[config.mk]
export PLATFORM = ihp-sg13g2
export DESIGN_NAME = note_sequencer
export DESIGN_NICKNAME = d
export VERILOG_FILES = /design/src/rtl/buzzer_pkg.sv /design/src/rtl/sync_fifo.sv /design/src/rtl/note_sequencer.sv
export SDC_FILE = /design/constraint.sdc
export NUM_CORES = 1
export LEC_CHECK = 0
export BUFFER_PORTS_ARGS = -buffer_cell sg13g2_buf_4
export CORE_UTILIZATION = 62
export CTS_CLUSTER_SIZE = 8
export DETAILED_ROUTE_END_ITERATION = 8
export PLACE_DENSITY = 0.84
export SETUP_SLACK_MARGIN = 0.15
export SLEW_MARGIN = 20
export SYNTH_ARGS = -nofsm -noshare
export SYNTH_HDL_FRONTEND = slang
export SYNTH_SLANG_ARGS = --single-unit
export TNS_END_PERCENT = 1
[constraint.sdc]
create_clock -name clk -period 5.2 [get_ports clk]
set_input_delay 1.04 -clock clk [delete_from_list [all_inputs] [get_ports clk]]
set_output_delay 1.04 -clock clk [all_outputs]
set_load 0.01 [all_outputs]
[src/rtl/buzzer_pkg.sv]
// Shared definitions for the buzzer path: event field positions, sequencer
// state encodings and chromatic note codes. Also a helper that pulls the
// duration out of an event word, with a zero duration promoted to one tick.
package buzzer_pkg;

    // Event word layout: [15] sound/rest, [14:8] duration, [7:4] octave, [3:0] note
    localparam int EVT_NOTE_LSB = 0;
    localparam int EVT_NOTE_MSB = 3;
    localparam int EVT_OCT_LSB  = 4;
    localparam int EVT_OCT_MSB  = 7;
    localparam int EVT_DUR_LSB  = 8;
    localparam int EVT_DUR_MSB  = 14;
    localparam int EVT_SND      = 15;

    typedef enum logic [1:0] {
        IDLE = 2'd0,
        PLAY = 2'd1,
        GAP  = 2'd2
    } seq_state_e;

    localparam logic [3:0] NOTE_C  = 4'd0;
    localparam logic [3:0] NOTE_CS = 4'd1;
    localparam logic [3:0] NOTE_D  = 4'd2;
    localparam logic [3:0] NOTE_DS = 4'd3;
    localparam logic [3:0] NOTE_E  = 4'd4;
    localparam logic [3:0] NOTE_F  = 4'd5;
    localparam logic [3:0] NOTE_FS = 4'd6;
    localparam logic [3:0] NOTE_G  = 4'd7;
    localparam logic [3:0] NOTE_GS = 4'd8;
    localparam logic [3:0] NOTE_A  = 4'd9;
    localparam logic [3:0] NOTE_AS = 4'd10;
    localparam logic [3:0] NOTE_B  = 4'd11;

    // A zero duration would never expire, so it plays as a single tick.
    function automatic logic [6:0] evt_dur(input logic [15:0] ev);
        logic [6:0] d;
        d = ev[EVT_DUR_MSB:EVT_DUR_LSB];
        return (d == 7'd0) ? 7'd1 : d;
    endfunction

endpackage

[src/rtl/sync_fifo.sv]
// Synchronous FIFO holding queued note events.
// Ports: clk/rst (async high reset), clr (synchronous empty), push/wdata,
// pop, rdata (current head), count (occupancy), full, empty.
// A push while full and a pop while empty are ignored; there is no
// fall-through, so data pushed into an empty FIFO is poppable next cycle.
module sync_fifo #(
    parameter int WIDTH = 16,
    parameter int DEPTH = 16
) (
    input  logic                     clk,
    input  logic                     rst,
    input  logic                     clr,
    input  logic                     push,
    input  logic [WIDTH-1:0]         wdata,
    input  logic                     pop,
    output logic [WIDTH-1:0]         rdata,
    output logic [$clog2(DEPTH):0]   count,
    output logic                     full,
    output logic                     empty
);
    localparam int AW = $clog2(DEPTH);

    logic [WIDTH-1:0] mem_q [DEPTH];
    logic [AW-1:0]    wptr_q, rptr_q;
    logic [AW:0]      cnt_q;
    logic             do_push, do_pop;

    assign full    = (cnt_q == (AW+1)'(DEPTH));
    assign empty   = (cnt_q == '0);
    assign do_push = push && !full;
    assign do_pop  = pop && !empty;
    assign rdata   = mem_q[rptr_q];
    assign count   = cnt_q;

    always_ff @(posedge clk or posedge rst) begin
        if (rst) begin
            wptr_q <= '0;
            rptr_q <= '0;
            cnt_q  <= '0;
        end else if (clr) begin
            wptr_q <= '0;
            rptr_q <= '0;
            cnt_q  <= '0;
        end else begin
            // Pointers are AW bits wide so they wrap modulo DEPTH for free.
            if (do_push) wptr_q <= wptr_q + 1'b1;
            if (do_pop)  rptr_q <= rptr_q + 1'b1;
            if (do_push && !do_pop)      cnt_q <= cnt_q + 1'b1;
            else if (do_pop && !do_push) cnt_q <= cnt_q - 1'b1;
        end
    end

    // Storage needs no reset; occupancy alone defines what is valid.
    always_ff @(posedge clk) begin
        if (do_push && !clr) mem_q[wptr_q] <= wdata;
    end

endmodule

[src/rtl/note_sequencer.sv]
// Note sequencer: plays queued timed note events into the buzzer.
// Ports: clk/rst (async high reset); wr_valid/wr_data/wr_ready event write
// port; play_en (consume level); flush (empty queue, abort event);
// buzzer_note/buzzer_en to the buzzer; busy (PLAY or GAP); fifo_count;
// underrun (sticky, queue ran dry while playing, cleared by flush).
module note_sequencer
    import buzzer_pkg::*;
#(
    parameter int TICK_DIV  = 50000,
    parameter int DEPTH     = 16,
    parameter int GAP_TICKS = 0
) (
    input  logic                    clk,
    input  logic                    rst,
    input  logic                    wr_valid,
    input  logic [15:0]             wr_data,
    output logic                    wr_ready,
    input  logic                    play_en,
    input  logic                    flush,
    output logic [7:0]              buzzer_note,
    output logic                    buzzer_en,
    output logic                    busy,
    output logic [$clog2(DEPTH):0]  fifo_count,
    output logic                    underrun
);
    localparam int PW = (TICK_DIV > 1) ? $clog2(TICK_DIV) : 1;

    seq_state_e     state_q, state_d;
    logic [PW-1:0]  presc_q, presc_d;
    logic [6:0]     dur_q, dur_d;
    logic [15:0]    gap_q, gap_d;
    logic [7:0]     note_q, note_d;
    logic           en_q, en_d;
    logic           under_q, under_d;

    logic [15:0]    head;
    logic           full, empty, pop, tick, load, done;

    sync_fifo #(.WIDTH(16), .DEPTH(DEPTH)) u_fifo (
        .clk   (clk),
        .rst   (rst),
        .clr   (flush),
        .push  (wr_valid && !flush),
        .wdata (wr_data),
        .pop   (pop),
        .rdata (head),
        .count (fifo_count),
        .full  (full),
        .empty (empty)
    );

    assign wr_ready    = !full;
    assign buzzer_note = note_q;
    assign buzzer_en   = en_q;
    assign busy        = (state_q != IDLE);
    assign underrun    = under_q;
    assign tick        = (presc_q == PW'(TICK_DIV - 1));

    always_comb begin
        state_d = state_q;
        presc_d = presc_q;
        dur_d   = dur_q;
        gap_d   = gap_q;
        note_d  = note_q;
        en_d    = en_q;
        under_d = under_q;
        pop     = 1'b0;
        load    = 1'b0;
        done    = 1'b0;

        unique case (state_q)
            IDLE: load = play_en && !empty;
            PLAY: begin
                presc_d = tick ? '0 : presc_q + 1'b1;
                if (tick) begin
                    dur_d = dur_q - 1'b1;
                    if (dur_q == 7'd1) begin
                        en_d = 1'b0;
                        if (GAP_TICKS > 0) begin
                            state_d = GAP;
                            gap_d   = '0;
                        end else begin
                            done = 1'b1;
                        end
                    end
                end
            end
            GAP: begin
                presc_d = tick ? '0 : presc_q + 1'b1;
                if (tick) begin
                    gap_d = gap_q + 16'd1;
                    if (gap_q == 16'(GAP_TICKS - 1)) done = 1'b1;
                end
            end
            default: state_d = IDLE;
        endcase

        // End of an event: chain straight into the next one if available.
        if (done) begin
            if (play_en && !empty) begin
                load = 1'b1;
            end else begin
                state_d = IDLE;
                en_d    = 1'b0;
                if (play_en) under_d = 1'b1;
            end
        end

        if (load) begin
            pop     = 1'b1;
            state_d = PLAY;
            note_d  = head[EVT_OCT_MSB:EVT_NOTE_LSB];
            en_d    = head[EVT_SND];
            presc_d = '0;
            dur_d   = evt_dur(head);
        end

        // Flush wins over everything; note output keeps its last value.
        if (flush) begin
            pop     = 1'b0;
            state_d = IDLE;
            en_d    = 1'b0;
            under_d = 1'b0;
            presc_d = '0;
            dur_d   = '0;
            gap_d   = '0;
        end
    end

    always_ff @(posedge clk or posedge rst) begin
        if (rst) begin
            state_q <= IDLE;
            presc_q <= '0;
            dur_q   <= '0;
            gap_q   <= '0;
            note_q  <= '0;
            en_q    <= 1'b0;
            under_q <= 1'b0;
        end else begin
            state_q <= state_d;
            presc_q <= presc_d;
            dur_q   <= dur_d;
            gap_q   <= gap_d;
            note_q  <= note_d;
            en_q    <= en_d;
            under_q <= under_d;
        end
    end

endmodule

# Word-level counts from Yosys, hierarchy flattened
# Memory sizes are Yosys's and may differ from the RTL's.
# Index checks and enable logic that the tools add are counted.
[word_totals]
regBits = 64
ramBits = 256
output_inout_bits = 17
elab_cells = 103
mem_count = 1
[classes]
n_addsub = 7
n_eq_ne = 7
muxes = 47
n_reduce_logical = 31
[memory_table]
columns = ["name", "words", "word_bits", "read_ports", "rd_ports_with_merged_regs", "wr", "line_no", "text"]
rows = [
  ["u_fifo.mem_q", 16, 16, 1, 0, 1, "sync_fifo.sv:23", "logic [WIDTH-1:0] mem_q [DEPTH];"],
]
[ops]
columns = ["op", "count"]
rows = [
  ["2-to-1 mux 16 bit", 7],
  ["2-to-1 mux 7 bit", 5],
  ["adder 16 x 1 -> 16 bit (second input constant)", 2],
  ["== test 16 bit (second input constant)", 2],
  ["2-to-1 mux 1 bit", 22],
  ["2-to-1 mux 4 bit", 4],
  ["2-to-1 mux 5 bit", 3],
  ["nonzero test 2 bit", 7],
  ["nonzero test 3 bit", 4],
  ["2-to-1 mux 2 bit", 5],
  ["adder 4 x 1 -> 4 bit (second input constant)", 2],
  ["== test 7 x 1 -> 1 bit (second input constant)", 1],
  ["logical AND 1 bit", 7],
  ["logical NOT 7 bit", 1],
  ["subtractor 7 x 1 -> 7 bit (second input constant)", 1],
  ["adder 5 x 1 -> 5 bit (second input constant)", 1],
  ["== test 5 bit (second input constant)", 1],
  ["logical NOT 1 bit", 5],
  ["logical NOT 5 bit", 1],
  ["subtractor 5 x 1 -> 5 bit (second input constant)", 1],
  ["AND reduction 2 bit", 2],
  ["AND reduction 3 bit", 1],
  ["OR reduction 3 bit", 1],
  ["== test 2 x 1 -> 1 bit (second input constant)", 1],
  ["other kinds (5)", 5],
]

# Logic depth before layout (Yosys ltp)
# Gate-level depths: netlist (run 1).
[depth]
ltp_word = 13
depth_mapped = 11
ltp_nobuf = 7

# Hierarchy
# From an unflattened synthesis (run 1), not the netlist that was laid out.
[hier_totals]
hier_cells = 1092
hier_area_um2 = 28377.0
[modules_own_cells]
columns = ["mod", "instances", "cells_per_inst", "area_each_um2", "seq_area_each_um2"]
rows = [
  ["sync_fifo", 1, 809, 23481.9, 13178.0],
  ["note_sequencer", 1, 283, 4895.1, 2498.4],
]

# Least setup slack after synthesis (run 1)
# No wires, ideal clock.
[synth_path]
path_kind = "input to register"
start = "input port wr_valid"
end = "memory u_fifo.mem_q[2][10]"
setup_ns = 0.122
t_arrival_ns = 1.970
setup_slack_ns = 3.108
stages = 8
path_cell_list = "buf_1 nand2_2 or4_1 buf_1 nor2_1 buf_4 buf_4 mux2_1"
[synth_via]
elab_chain_len = 5
[synth_lines]
columns = ["element", "line_no", "text"]
rows = [
  ["start, declared", "note_sequencer.sv:15", "input logic wr_valid,"],
  ["logical AND 1 bit", "note_sequencer.sv:43", ".push (wr_valid && !flush),"],
  ["logical AND 1 bit", "sync_fifo.sv:30", "assign do_push = push && !full;"],
  ["logical AND 1 bit", "sync_fifo.sv:55", "if (do_push && !clr) mem_q[wptr_q] <= wdata;"],
  ["2-to-1 mux 1 bit", "sync_fifo.sv:55", ""],
  ["2-to-1 mux 1 bit (implied by the code)", "sync_fifo.sv:55", ""],
  ["end, declared", "sync_fifo.sv:23", ""],
]
# No other way between the ends.

# Worst setup path after layout (run 1)
[layout_path]
start = "input port wr_valid"
end = "memory u_fifo.mem_q[11][9]"
# The elaborated chain is that of the path after synthesis.

==> summary.md, run 1 <==
| Metric | Value |
|---|---|
| # setup viols final | `0` |
| Synth Register Bits | `320` |
| Worst Tran Pin Value | `0.4638 ns` |
| Wirelength per Cell | `32.08 um` |
| WL final | `between 40 and 50 mm` |
| Post-layout min period | `2.449 ns` |
| CP max stage delay | `0.35 ns` |
| CP Data Required Time | `roughly 5.4 ns` |
| # diodes | `0` |
| Global-route Metal4 utilization | `0.09294%` |
| Hold Buf Count CTS | `0` |
| DR iter-0 viols | `465` |
| Tap cells | `0` |
| Tot Pwr | `6.685 mW` |
| Worst setup margin | `2.751 ns` |
| WS Path Type | `in2reg` |
| Top cell by count, worst path | `buf_1` |
| GRT Total Usage | `between 10% and 20%` |
| Number of fill cells | `roughly 1700` |
| Pins over their fanout limit | `0` |
| Die height | `246.6 um` |
| Final Cycle Share | `47.10%` |
| Remaining DRCs | `0` |
| Multi-input gate area | `10870 um^2` |
| Port buffer count | `37` |
| Final nets | `approximately 1500` |
| CTS tree | `built` |
| Startpoint Class | `input port` |
| Area grow syn2layout | `14.89%` |
| Post-Syn Instances | `1113` |
| CP endpoint kind | `register` |
| Crit Path Max Fanout | `8` |
| DR vias | `9108` |
| PwrDens | `~210 nW/um^2` |
| Pre-CTS setup slack | `2.477 ns` |
| VDD IR max | `4563 uV` |
| Fmax | `408.3 MHz` |
| Metal3 Use GR | `15.57%` |
| Width of the die | `~250 um` |
| Minimum hold slack | `0.3015 ns` |
| Most common flop cell mapped by yosys | `dfrbpq_1` |
| Rel. slew slack | `81.50%` |
| Global-route wire length before repair | `71.65 mm` |
| DIE AREA | `60790 um^2` |
| WP buf/inv | `3` |
| Vias in the first global route | `a little under 10000` |
| Worst min-delay path class | `reg2reg` |
| CTS Buf Count | `49` |
| Crit-path cells | `buf_4, nand3_1, nor3_1, nand2_1, buf_1, buf_1, mux2_1` |
| Clock latency on the worst-skew pair | `0.31 ns` |
| Layout cell share with drive strength beyond 1 | `6.813%` |
| Final Hold Fails | `0` |
| Clock-pin slew on the worst setup and hold paths | `0.02 ns` |
| Largest net degree at the start of global routing | `9` |
| Initial antenna violation count | `0` |
| Setup TNS | `0 ns` |
| CP max-delay cell | `nand2_1` |
| Synth warn | `1` |
| GPL Wtd Cong | `0.4446` |
| I/O pins | `38` |
| Post-DP HPWL | `33.82 mm` |
| Starting Density | `63.19%` |
| Leakage power total | `975.9 nW` |
| First-pass DRT Iterations | `5` |
| Core ar. | `43910 um^2` |
| Top delay family on crit path | `simple AND/OR/NAND/NOR gates` |
| Worst Clk Skew | `0.006717 ns` |
| Fin util | `a little over 70%` |
| Worst EP arrival | `2.64 ns` |
| Row count | `55` |
| Clock sinks | `320` |
| Avg Synthesized Cell Area | `24.93 um^2` |
| Register area | `15680 um^2` |
| Max cap viols | `0` |
| Via density | `6.268` |
| Netlist cell types | `35` |
| Register area share after synthesis | `56.50%` |
| Clk buf depth | `3` |
| Post-CTS Setup Bufs | `0` |
| Antenna-violating nets left | `0` |
| Slew Limit Fails | `0` |
| Unrepaired setup endpoints after global routing | `false` |
| Metal2 global-route usage | `25.80%` |
| Run status | `finished clean` |
| H-tree depth | `3` |
| Cts repair resizes | `0` |
| CTS Root Cell | `buf_8` |
| Mapped Area | `between 20000 and 30000 um^2` |
| Grt total ovfl | `0` |
| Most Crowded Layer GR | `Metal2` |
-- where the power goes --
group,internal [mW],switching (mW)
Clock,1.24,0.675
Combinational,0.579,0.428
Sequential,3.66,0.103
-- metrics by stage --
stage,cells,area [um^2]
floorplan,1368,29600
global placement,1404,29850
detailed placement,1404,29850
CTS,1453,31880
global route,1453,31880
finish,1453,31880
-- synth_stat cells (17+ instances only) --
library cell	n	area, um^2
nand2_1	32	232.2
buf_2	19	172.4
xor2_1	24	348.4
nand3_1	19	172.4
buf_1	61	442.7
o21ai_1	17	154.2
inv_1	20	108.9
mux2_1	279	5062
dfrbpq_1	320	15680
a21oi_1	22	199.6
mux4_1	73	2781
buf_4	31	450.0
nor2_1	68	493.5
-- area by class of cell --
type	instances	area share [%]
flip-flops and latches	320	49.17
tie cells	256	5.828
repair buffers	148	4.212
clock buffers	49	6.357
multi-input cells	660	34.09
inverters	20	0.3415
-- kinds of logic after synthesis --
kind of cell           after synthesis  share of synthesized area [%]
AO/OA/AOI/OAI                       54                          1.961
other                                1                        0.02616
multiplexers                       352                          28.27
AND/OR/NAND/NOR                    216                          6.944
buffers and inverters              132                          4.316
flip-flops                         320                          56.50
XOR/XNOR                            38                          1.988
-- path summary, 6_finish.rpt --
path                                       end  depth (start not counted)       start  slack, ns
max in group asynchronous             gap_q[2]                          6         rst       3.19
max                        u_fifo.mem_q[11][9]                          7    wr_valid       2.75
min                                   underrun                          2    underrun       0.30
min reg2reg                           underrun                          2    underrun       0.30
max reg2reg                     buzzer_note[7]                          7  presc_q[1]       2.84
min in group asynchronous          presc_q[11]                          2         rst       1.08
-- flip-flops by register name (all words and copies together) (netlist names), 4 cells and up --
register	cells
u_fifo.mem_q	256
u_fifo.count	5
gap_q	16
u_fifo.wptr_q	4
buzzer_note	8
u_fifo.rptr_q	4
dur_q	7
presc_q	16
-- routing by layer --
| metal | routed length (um) | vias up |
|---|---|---|
| Metal2 | 25410 | 4193 |
| Metal5 | 0 | - |
| Metal1 | - | 4733 |
| Metal4 | 1035 | 0 |
| Metal3 | 20160 | 182 |
-- cells in the final DEF, fill, tap and decap left out --
master and instances:
nand2b_1 11, mux4_1 73, tiehi 256, a221oi_1 3, xor2_1 24, nand2_1 32
nor3_2 1, and4_1 2, or2_1 6, buf_1 111, nand2_2 4, inv_1 20
xnor2_1 14, nand4_1 13, and2_1 13, a22oi_1 5, nor3_1 13, buf_16 40
a21oi_1 22, buf_4 37, or4_1 5, a21o_1 5, and3_1 1, mux2_1 279
nand3_1 19, o21ai_1 17, or3_1 5, nor2_1 68, buf_8 9, a21oi_2 2
dfrbpq_1 320, nor2_2 3, nor2b_1 13, nor4_1 4, nor4_2 3
-- tightest hold or removal path: cells and delay by family (launching register included) --
| kind | cells | cell delay [ns] |
|---|---|---|
| flops | 1 | 0.18 |
| compound gates | 1 | 0.05 |
| buf+inv | 1 | 0.03 |
(Power assumes the default switching activity.)
==> run 2: changes to the inputs <==
Settings changed: ABC_AREA set to 1, CORE_UTILIZATION 62 to 55, PLACE_DENSITY 0.84 to 0.79.
Clock period 5.2 ns to 2.1 ns, I/O delays scaled along.
==> run 2 against run 1 <==
Critical path type is now reg2reg. Sequential power rose to 2.6 times the previous value. Core utilization down 6.0 points. Register-to-register slack worse by 2.7 ns. Non-clock buffer count up 87. Sequential share of layout area down 1.1 points. Worst hold slack worse by 0.025 ns. Total power rose to 2.6 times the previous value. Largest power group unchanged. Flip-flop and latch count unchanged. Setup slack worse by 2.6 ns. Clock skew down 0.00062 ns.
==> summary.md, run 2 <==
| Metric | Value |
|---|---|
| Run status | `finished clean` |
| Hold Buf Count CTS | `0 (unchanged)` |
| Post-DP HPWL | `41.86 mm (+24%)` |
| CP endpoint kind | `register` |
| Most common cell in the synthesized netlist | `o21ai_1` |
| Rel. slew slack | `82.53% (+1.0 points)` |
| PwrDens | `529.5 nW/um^2 (+150%)` |
| Area grow syn2layout | `18.34%` |
| Layout cell share with drive strength beyond 1 | `7.474% (+0.66 points)` |
| WL final | `55.85 mm (+20%)` |
| Leading area contributor after synthesis | `dfrbpq_1` |
| Startpoint Class | `register` |
| Commonest non-fill, non-tap cells in the layout | `o21ai_1, nand2_1, dfrbpq_1` |
| Final Hold Fails | `0 (unchanged)` |
| Worst EP arrival | `2.10 ns (-0.54 ns)` |
| Post-layout min period | `1.914 ns` |
| Multi-input gate area | `10170 um^2 (-6.4%)` |
| Number of fill cells | `2366 (+38%)` |
| Die height | `258.7 um (+4.9%)` |
| Top delay family on crit path | `simple AND/OR/NAND/NOR gates` |
| VDD IR max | `22170 uV (+390%)` |
| CTS Buf Count | `49 (unchanged)` |
| Unrepaired setup endpoints after global routing | `true` |
| Worst min-delay path class | `in2reg` |
| Global-route wire length before repair | `87.43 mm (+22%)` |
| Mux share of post-synthesis cell area | `0% (-28 points)` |
| Synth warn | `1 (unchanged)` |
| Starting Density | `56.26% (-6.9 points)` |
| Remaining DRCs | `0 (unchanged)` |
| Avg Synthesized Cell Area | `15.69 um^2 (-37%)` |
| DIE AREA | `66940 um^2 (+10%)` |
| Largest registers | `u_fifo.mem_q: 256 flops, gap_q: 16 flops, presc_q: 16 flops` |
| CP max stage delay | `0.23 ns (-0.12 ns)` |
| Grt total ovfl | `0 (unchanged)` |
| Commonest non-fill, non-tap cell in the layout | `o21ai_1` |
| DR iter-0 viols | `850 (+83%)` |
| Wirelength per Cell | `25.61 um (-20%)` |
| Width of the die | `258.7 um (+4.9%)` |
| Xor/xnor cell area share of the yosys netlist | `0.05273% (-1.9 points)` |
| I/O pins | `38 (unchanged)` |
| Vias in the first global route | `13062 (+33%)` |
| Initial antenna violation count | `0 (unchanged)` |
| Worst Tran Pin Value | `0.4380 ns (-0.02573 ns)` |
| Crit-path cells | `nand3_1, nor2_2, nand3_1, a21oi_2, nand2_2, nand2_2, nand2_2, buf_1, nor2_2, inv_2, nor2_1, a21oi_1, a21oi_1` |
| Clock latency on the worst-skew pair | `0.31 ns (about the same)` |
| Max cap viols | `0 (unchanged)` |
| WS Path Type | `reg2reg` |
| Register area share after synthesis | `56.95% (+0.45 points)` |
| Antenna-violating nets left | `0 (unchanged)` |
| Max FFs per register | `256 (unchanged)` |
| DR vias | `13206 (+45%)` |
| Register area | `15680 um^2 (unchanged)` |
| Setup TNS | `0 ns (unchanged)` |
| Reg2reg setup slack | `0.19 ns (-2.65 ns)` |
| CP max-delay cell | `nor2_2` |
| Clk buf depth | `3 (unchanged)` |
| # setup viols final | `0 (unchanged)` |
| Post-Syn Instances | `1755 (+58%)` |
| H-tree depth | `3 (unchanged)` |
| # diodes | `0 (unchanged)` |
| GPL Wtd Cong | `0.4953 (+11%)` |
| First-pass DRT Iterations | `5 (unchanged)` |
| Final Cycle Share | `between 90% and 100%` |
| Netlist cell types | `32 (-8.6%)` |
| Clock sinks | `320 (unchanged)` |
| Top post-synthesis cells by count | `o21ai_1, nand2_1, dfrbpq_1` |
| WP buf/inv | `2 (-1)` |
| Clock-pin slew on the worst setup and hold paths | `0.03 ns (about the same)` |
| Post-synthesis compound-gate area fraction | `15.61% (+14 points)` |
| Area share of the largest cell type after synthesis | `56.95% (+0.45 points)` |
| Largest Register | `u_fifo.mem_q` |
| Largest net degree at the start of global routing | `9 (unchanged)` |
| Top post-synthesis cells by area | `dfrbpq_1, o21ai_1, nand2_1` |
| Slew Limit Fails | `0 (unchanged)` |
| Final nets | `2204 (+49%)` |
| Top cell by count, worst path | `nand2_2` |
| Mapped Area | `27530 um^2 (-0.79%)` |
| GRT Total Usage | `11.00% (+0.90 points)` |
| Tap cells | `0 (unchanged)` |
| Worst Clk Skew | `0.006098 ns (-0.0006193 ns)` |
| Crit Path Max Fanout | `8 (unchanged)` |
| Fmax | `522.4 MHz` |
| Simple-gate share of the synthesized area | `21.26% (+14 points)` |
| Row count | `58 (+5.5%)` |
| Synth Register Bits | `320 (unchanged)` |
| Port buffer count | `37 (unchanged)` |
| Fin util | `66.57% (-6.0 points)` |
| Main combinational cell family by area after synthesis | `simple AND/OR/NAND/NOR gates` |
| CP Data Required Time | `2.28 ns (-3.11 ns)` |
| Most common flop cell mapped by yosys | `dfrbpq_1` |
| CTS Root Cell | `buf_8` |
| Via density | `6.055 (-3.4%)` |
| CTS tree | `built` |
| Core ar. | `48930 um^2 (+11%)` |
| Pins over their fanout limit | `0 (unchanged)` |
| Leakage power total | `1206 nW (+24%)` |
==> run 2: changes by cell type after synthesis, moves of 41 or more <==
cell,change
a21oi_1,+41
inv_1,+99
mux2_1,-279
mux4_1,-73
nand2_1,+332
nor2_1,+86
o21ai_1,+358
==> run 2: logic make-up (layout without fill, tap and decap cells) <==
logic type,count (synthesis),count (layout)
AO/OA/AOI/OAI,465,465
buffers and inverters,242,413
other,1,256
AND/OR/NAND/NOR,726,726
XOR/XNOR,1,1
flip-flops,320,320
==> run 2: final timing paths <==
| path | from | to | cells after the start |
|---|---|---|---|
| max | presc_q[2] | dur_q[6] | 13 |
| min | flush | underrun | 2 |
| max reg2reg | presc_q[2] | dur_q[6] | 13 |
| min reg2reg | u_fifo.mem_q[13][9] | u_fifo.mem_q[13][9] | 2 |
| max in group asynchronous | rst | buzzer_note[7] | 4 |
| min in group asynchronous | rst | presc_q[11] | 2 |
==> run 2: worst reg2reg max path: stages (launching register included) <==
cell	delay, ns
dfrbpq_1	0.19
nand3_1	0.15
nor2_2	0.12
nand3_1	0.20
a21oi_2	0.10
nand2_2	0.09
nand2_2	0.04
nand2_2	0.06
buf_1	0.19
nor2_2	0.23
inv_2	0.16
nor2_1	0.14
a21oi_1	0.06
a21oi_1	0.07
==> run 2: area by class of cell <==
cell class	instances	share of cell area [%]
clock buffers	49	6.221
inverters	129	2.244
multi-input cells	1192	31.21
flip-flops and latches	320	48.12
tie cells	256	5.703
repair buffers	235	6.505
==> run 2: per-layer routing <==
metal	up-vias	share of wire (%)	global-route usage, %	wire length, um
Metal1	6676	-	-	-
Metal2	6036	51	27.17	28680
Metal3	488	43	17.36	24230
Metal4	6	5.2	0.4331	2923
Metal5	-	0.020	0	11
==> run 2: stage by stage <==
stage	power (mW)	worst slack (ns)	std cells	area (um^2)	hold slack [ns]
after CTS	17.21	0.1921	2181	32570	0.2555
after global routing	17.83	0.03354	2181	32580	0.2538
after global placement	12.34	0.2118	2132	30550	0.2764
after detailed placement	12.42	0.1807	2132	30550	0.2818
after floorplan	11.44	0.3512	2010	29380	0.2657
final	17.25	0.1857	2181	32580	0.2769
==> run 2: repair_timing <==
| action | in CTS | in global routing |
|---|---|---|
| resized for setup | 0 | 1 |
| endpoints found under the setup margin | 0 | 48 |
| setup buffers | 0 | 0 |
| endpoints found under the hold margin | 0 | 0 |
==> run 2: power breakdown <==
group	total (mW)	internal, mW	switching [mW]
clock	4.80	3.07	1.73
combinational	2.77	0.987	1.78
sequential	9.69	9.36	0.325
==> run 3: changes to the inputs <==
Settings changed: GPL_TIMING_DRIVEN set to 0.
==> run 3 against run 2 <==
Die area did not move. Via count grew 8.6%. Maximum frequency fell by 3.4%. Non-clock buffer count up 56. Worst hold slack better by 0.010 ns. Critical path depth unchanged. Core utilization rose by 2.3 points. Sequential share of layout area shrank 1.6 points. Clock power barely moved. Cell count grew 2.6%. Register-to-register slack worse by 0.07 ns. Final area is 3.4% higher. Largest power group unchanged.
==> summary.md, run 3 (same netlist as run 2, synthesis figures left out) <==
| Metric | Value |
|---|---|
| Run status | `finished clean` |
| Leakage power total | `1156 nW (-4.1%)` |
| VDD IR max | `8510 uV (-62%)` |
| GRT Total Usage | `13.49% (+2.5 points)` |
| Non-Filler Instances | `2237 (+2.6%)` |
| Minimum hold slack | `0.2871 ns (+0.01016 ns)` |
| CTS Buf Count | `49 (unchanged)` |
| Fmax | `504.8 MHz (-3.4%)` |
| Area grow syn2layout | `22.37%` |
| Wirelength per Cell | `31.06 um (+21%)` |
| Clock Power Share | `27.0% (-0.8 points)` |
| Tot Pwr | `17.86 mW (+3.6%)` |
| Clock sinks | `320 (unchanged)` |
| DR vias | `14340 (+8.6%)` |
| # setup viols final | `0 (unchanged)` |
| # diodes | `0 (unchanged)` |
| CP max-delay cell | `dfrbpq_1` |
| Commonest non-fill, non-tap cell in the layout | `o21ai_1` |
| CP max stage delay | `0.21 ns (-0.02 ns)` |
| I/O pins | `38 (unchanged)` |
| Initial antenna violation count | `0 (unchanged)` |
| Max FFs per register | `256 (unchanged)` |
| Max cap viols | `0 (unchanged)` |
| Global-route wire length before repair | `102.1 mm (+17%)` |
| Rel. slew slack | `85.21% (+2.7 points)` |
| Clock-pin slew on the worst setup and hold paths | `0.03 ns (about the same)` |
| Reported net switching power | `4.141 mW (+8.1%)` |
| Final nets | `2260 (+2.5%)` |
| Worst Tran Pin Value | `0.3710 ns (-0.06709 ns)` |
| H-tree depth | `3 (unchanged)` |
| WL final | `69.48 mm (+24%)` |
| Starting Density | `56.26% (unchanged)` |
| Final Cycle Share | `94.33% (+3.2 points)` |
| CTS Root Cell | `buf_8` |
| Worst EP arrival | `2.16 ns (+0.06 ns)` |
| Largest net degree at the start of global routing | `9 (unchanged)` |
| Sequential power share | `54.2% (-1.9 points)` |
| Final Hold Fails | `0 (unchanged)` |
| Port buffer count | `37 (unchanged)` |
| Number of fill cells | `2312 (-2.3%)` |
| Hold Path End | `u_fifo.mem_q[10][11]` |
| DR iter-0 viols | `1374 (+62%)` |
| Startpoint Class | `register` |
| Layout cell share with drive strength beyond 1 | `13.19% (+5.7 points)` |
| Worst min-delay path class | `reg2reg` |
| Antenna-violating nets left | `0 (unchanged)` |
| Post-route design area | `33690 um^2 (+3.4%)` |
| Worst R2R End | `buzzer_note[7]` |
| Hold path depth | `2 (unchanged)` |
| Placed standard-cell area | `30820 um^2 (+0.90%)` |
| Grt total ovfl | `0 (unchanged)` |
| Post-layout min period | `1.981 ns (+0.06671 ns)` |
| Top delay family on crit path | `buffers and inverters` |
| Clock latency on the worst-skew pair | `0.32 ns (about the same)` |
| Remaining DRCs | `0 (unchanged)` |
| Vias in the first global route | `13623 (+4.3%)` |
| Commonest non-fill, non-tap cells in the layout | `o21ai_1, nand2_1, dfrbpq_1` |
| WP buf/inv | `10 (+8)` |
| DIE AREA | `66940 um^2 (unchanged)` |
| Combinational Power Share | `18.8% (+2.8 points)` |
| Clk buf depth | `3 (unchanged)` |
| Unrepaired setup endpoints after global routing | `true` |
| Width of the die | `258.7 um (unchanged)` |
| Top cell by count, worst path | `buf_2` |
| Worst R2R Path Depth | `13 (unchanged)` |
| Largest registers | `u_fifo.mem_q: 256 flops, gap_q: 16 flops, presc_q: 16 flops` |
| Pins over their fanout limit | `0 (unchanged)` |
| Crit-path cells | `buf_2, inv_1, buf_2, buf_4, buf_2, buf_8, buf_2, buf_4, buf_2, buf_4, nor3_1, or2_1, o21ai_1` |
| CP endpoint kind | `register` |
| Inst Count DP | `2172 (+1.9%)` |
| Via density | `6.410 (+5.9%)` |
| Reg-to-reg critical path startpoint | `u_fifo.rptr_q[2]` |
| Worst Clk Skew | `0.009780 ns (+0.003683 ns)` |
| Row count | `58 (unchanged)` |
| Tap cells | `0 (unchanged)` |
| CP Data Required Time | `2.28 ns (about the same)` |
| PwrDens | `530.3 nW/um^2 (+0.15%)` |
| Hold Buf Count CTS | `0 (unchanged)` |
| CTS tree | `built` |
| WS Path Type | `reg2reg` |
| Die height | `258.7 um (unchanged)` |
| Core ar. | `48930 um^2 (unchanged)` |
| Crit Path Max Fanout | `8 (unchanged)` |
| Slew Limit Fails | `0 (unchanged)` |
| Largest Register | `u_fifo.mem_q` |
| Cell-internal power | `13.72 mW (+2.3%)` |
| Hold path start | `u_fifo.mem_q[10][11]` |
| GPL Wtd Cong | `0.4729 (-4.5%)` |
| First-pass DRT Iterations | `5 (unchanged)` |
| Reg2reg setup slack | `0.12 ns (-0.07 ns)` |
| Post-DP HPWL | `52.19 mm (+25%)` |
| Net Sw Frac | `23.18% (+0.98 points)` |
[run 3: cell types whose count changed in the layout (fill, tap and decap cells not counted), sizes merged]
cell,change
buf,+56
[run 3: routing by layer]
metal	wire [um]	global-route usage (%)
Metal2	32640	32.58
Metal3	30590	21.59
Metal4	6063	0.8985
Metal5	184	0
[run 3: final cells by class]
class,instances,area [um^2],area share [%]
Clock buffer,49,2027,6.016
Tie cell,256,1858,5.515
Buffer,113,1011,3.000
Timing Repair Buffer,178,1952,5.796
Multi-Input combinational cell,1192,10420,30.93
Sequential cell,320,15680,46.54
Inverter,129,743.9,2.208
[run 3: how the worst max path moves through the flow]
stage,start,cells past startpoint,end,slack (ns)
after floorplan,rst,1,buzzer_en,0.35
after CTS,u_fifo.count[0],10,u_fifo.mem_q[15][12],0.07
final,u_fifo.rptr_q[2],13,buzzer_note[7],0.12
after global placement,rst,2,buzzer_note[7],-0.21
after global routing,dur_q[4],19,presc_q[15],0.07
after detailed placement,u_fifo.rptr_q[1],15,buzzer_note[0],-0.71
[run 3: through the flow]
stage | setup TNS (ns) | utilization [%] | worst slack, ns
after CTS | 0 | 68.00 | 0.07409
final | 0 | 68.84 | 0.1190
after floorplan | 0 | - | 0.3512
after global routing | 0 | 68.84 | 0.07339
after global placement | -11.79 | 61.13 | -0.2072
after detailed placement | -11.74 | 62.99 | -0.7098
[run 3: tightest hold or removal path, delay by kind of cell, from the launching register on]
family | cells | cell delay [ns]
simple gates | 1 | 0.04
compound gates | 1 | 0.04
flops | 1 | 0.18
[run 3: power groups by stage]
stage / clock (mW) / combinational, mW / sequential [mW]
2_1_floorplan: 0 / 1.79 / 9.65
3_3_place_gp: 0 / 2.66 / 9.70
3_5_place_dp: 0 / 2.90 / 9.73
4_1_cts: 4.80 / 3.13 / 9.66
5_1_grt: 5.02 / 3.67 / 9.72
6_report: 4.83 / 3.36 / 9.67
[run 3: what timing repair did]
item,in CTS,in global routing
resized for setup,89,61
setup buffers,5,11
pin swaps,8,11
setup endpoints to repair,256,264
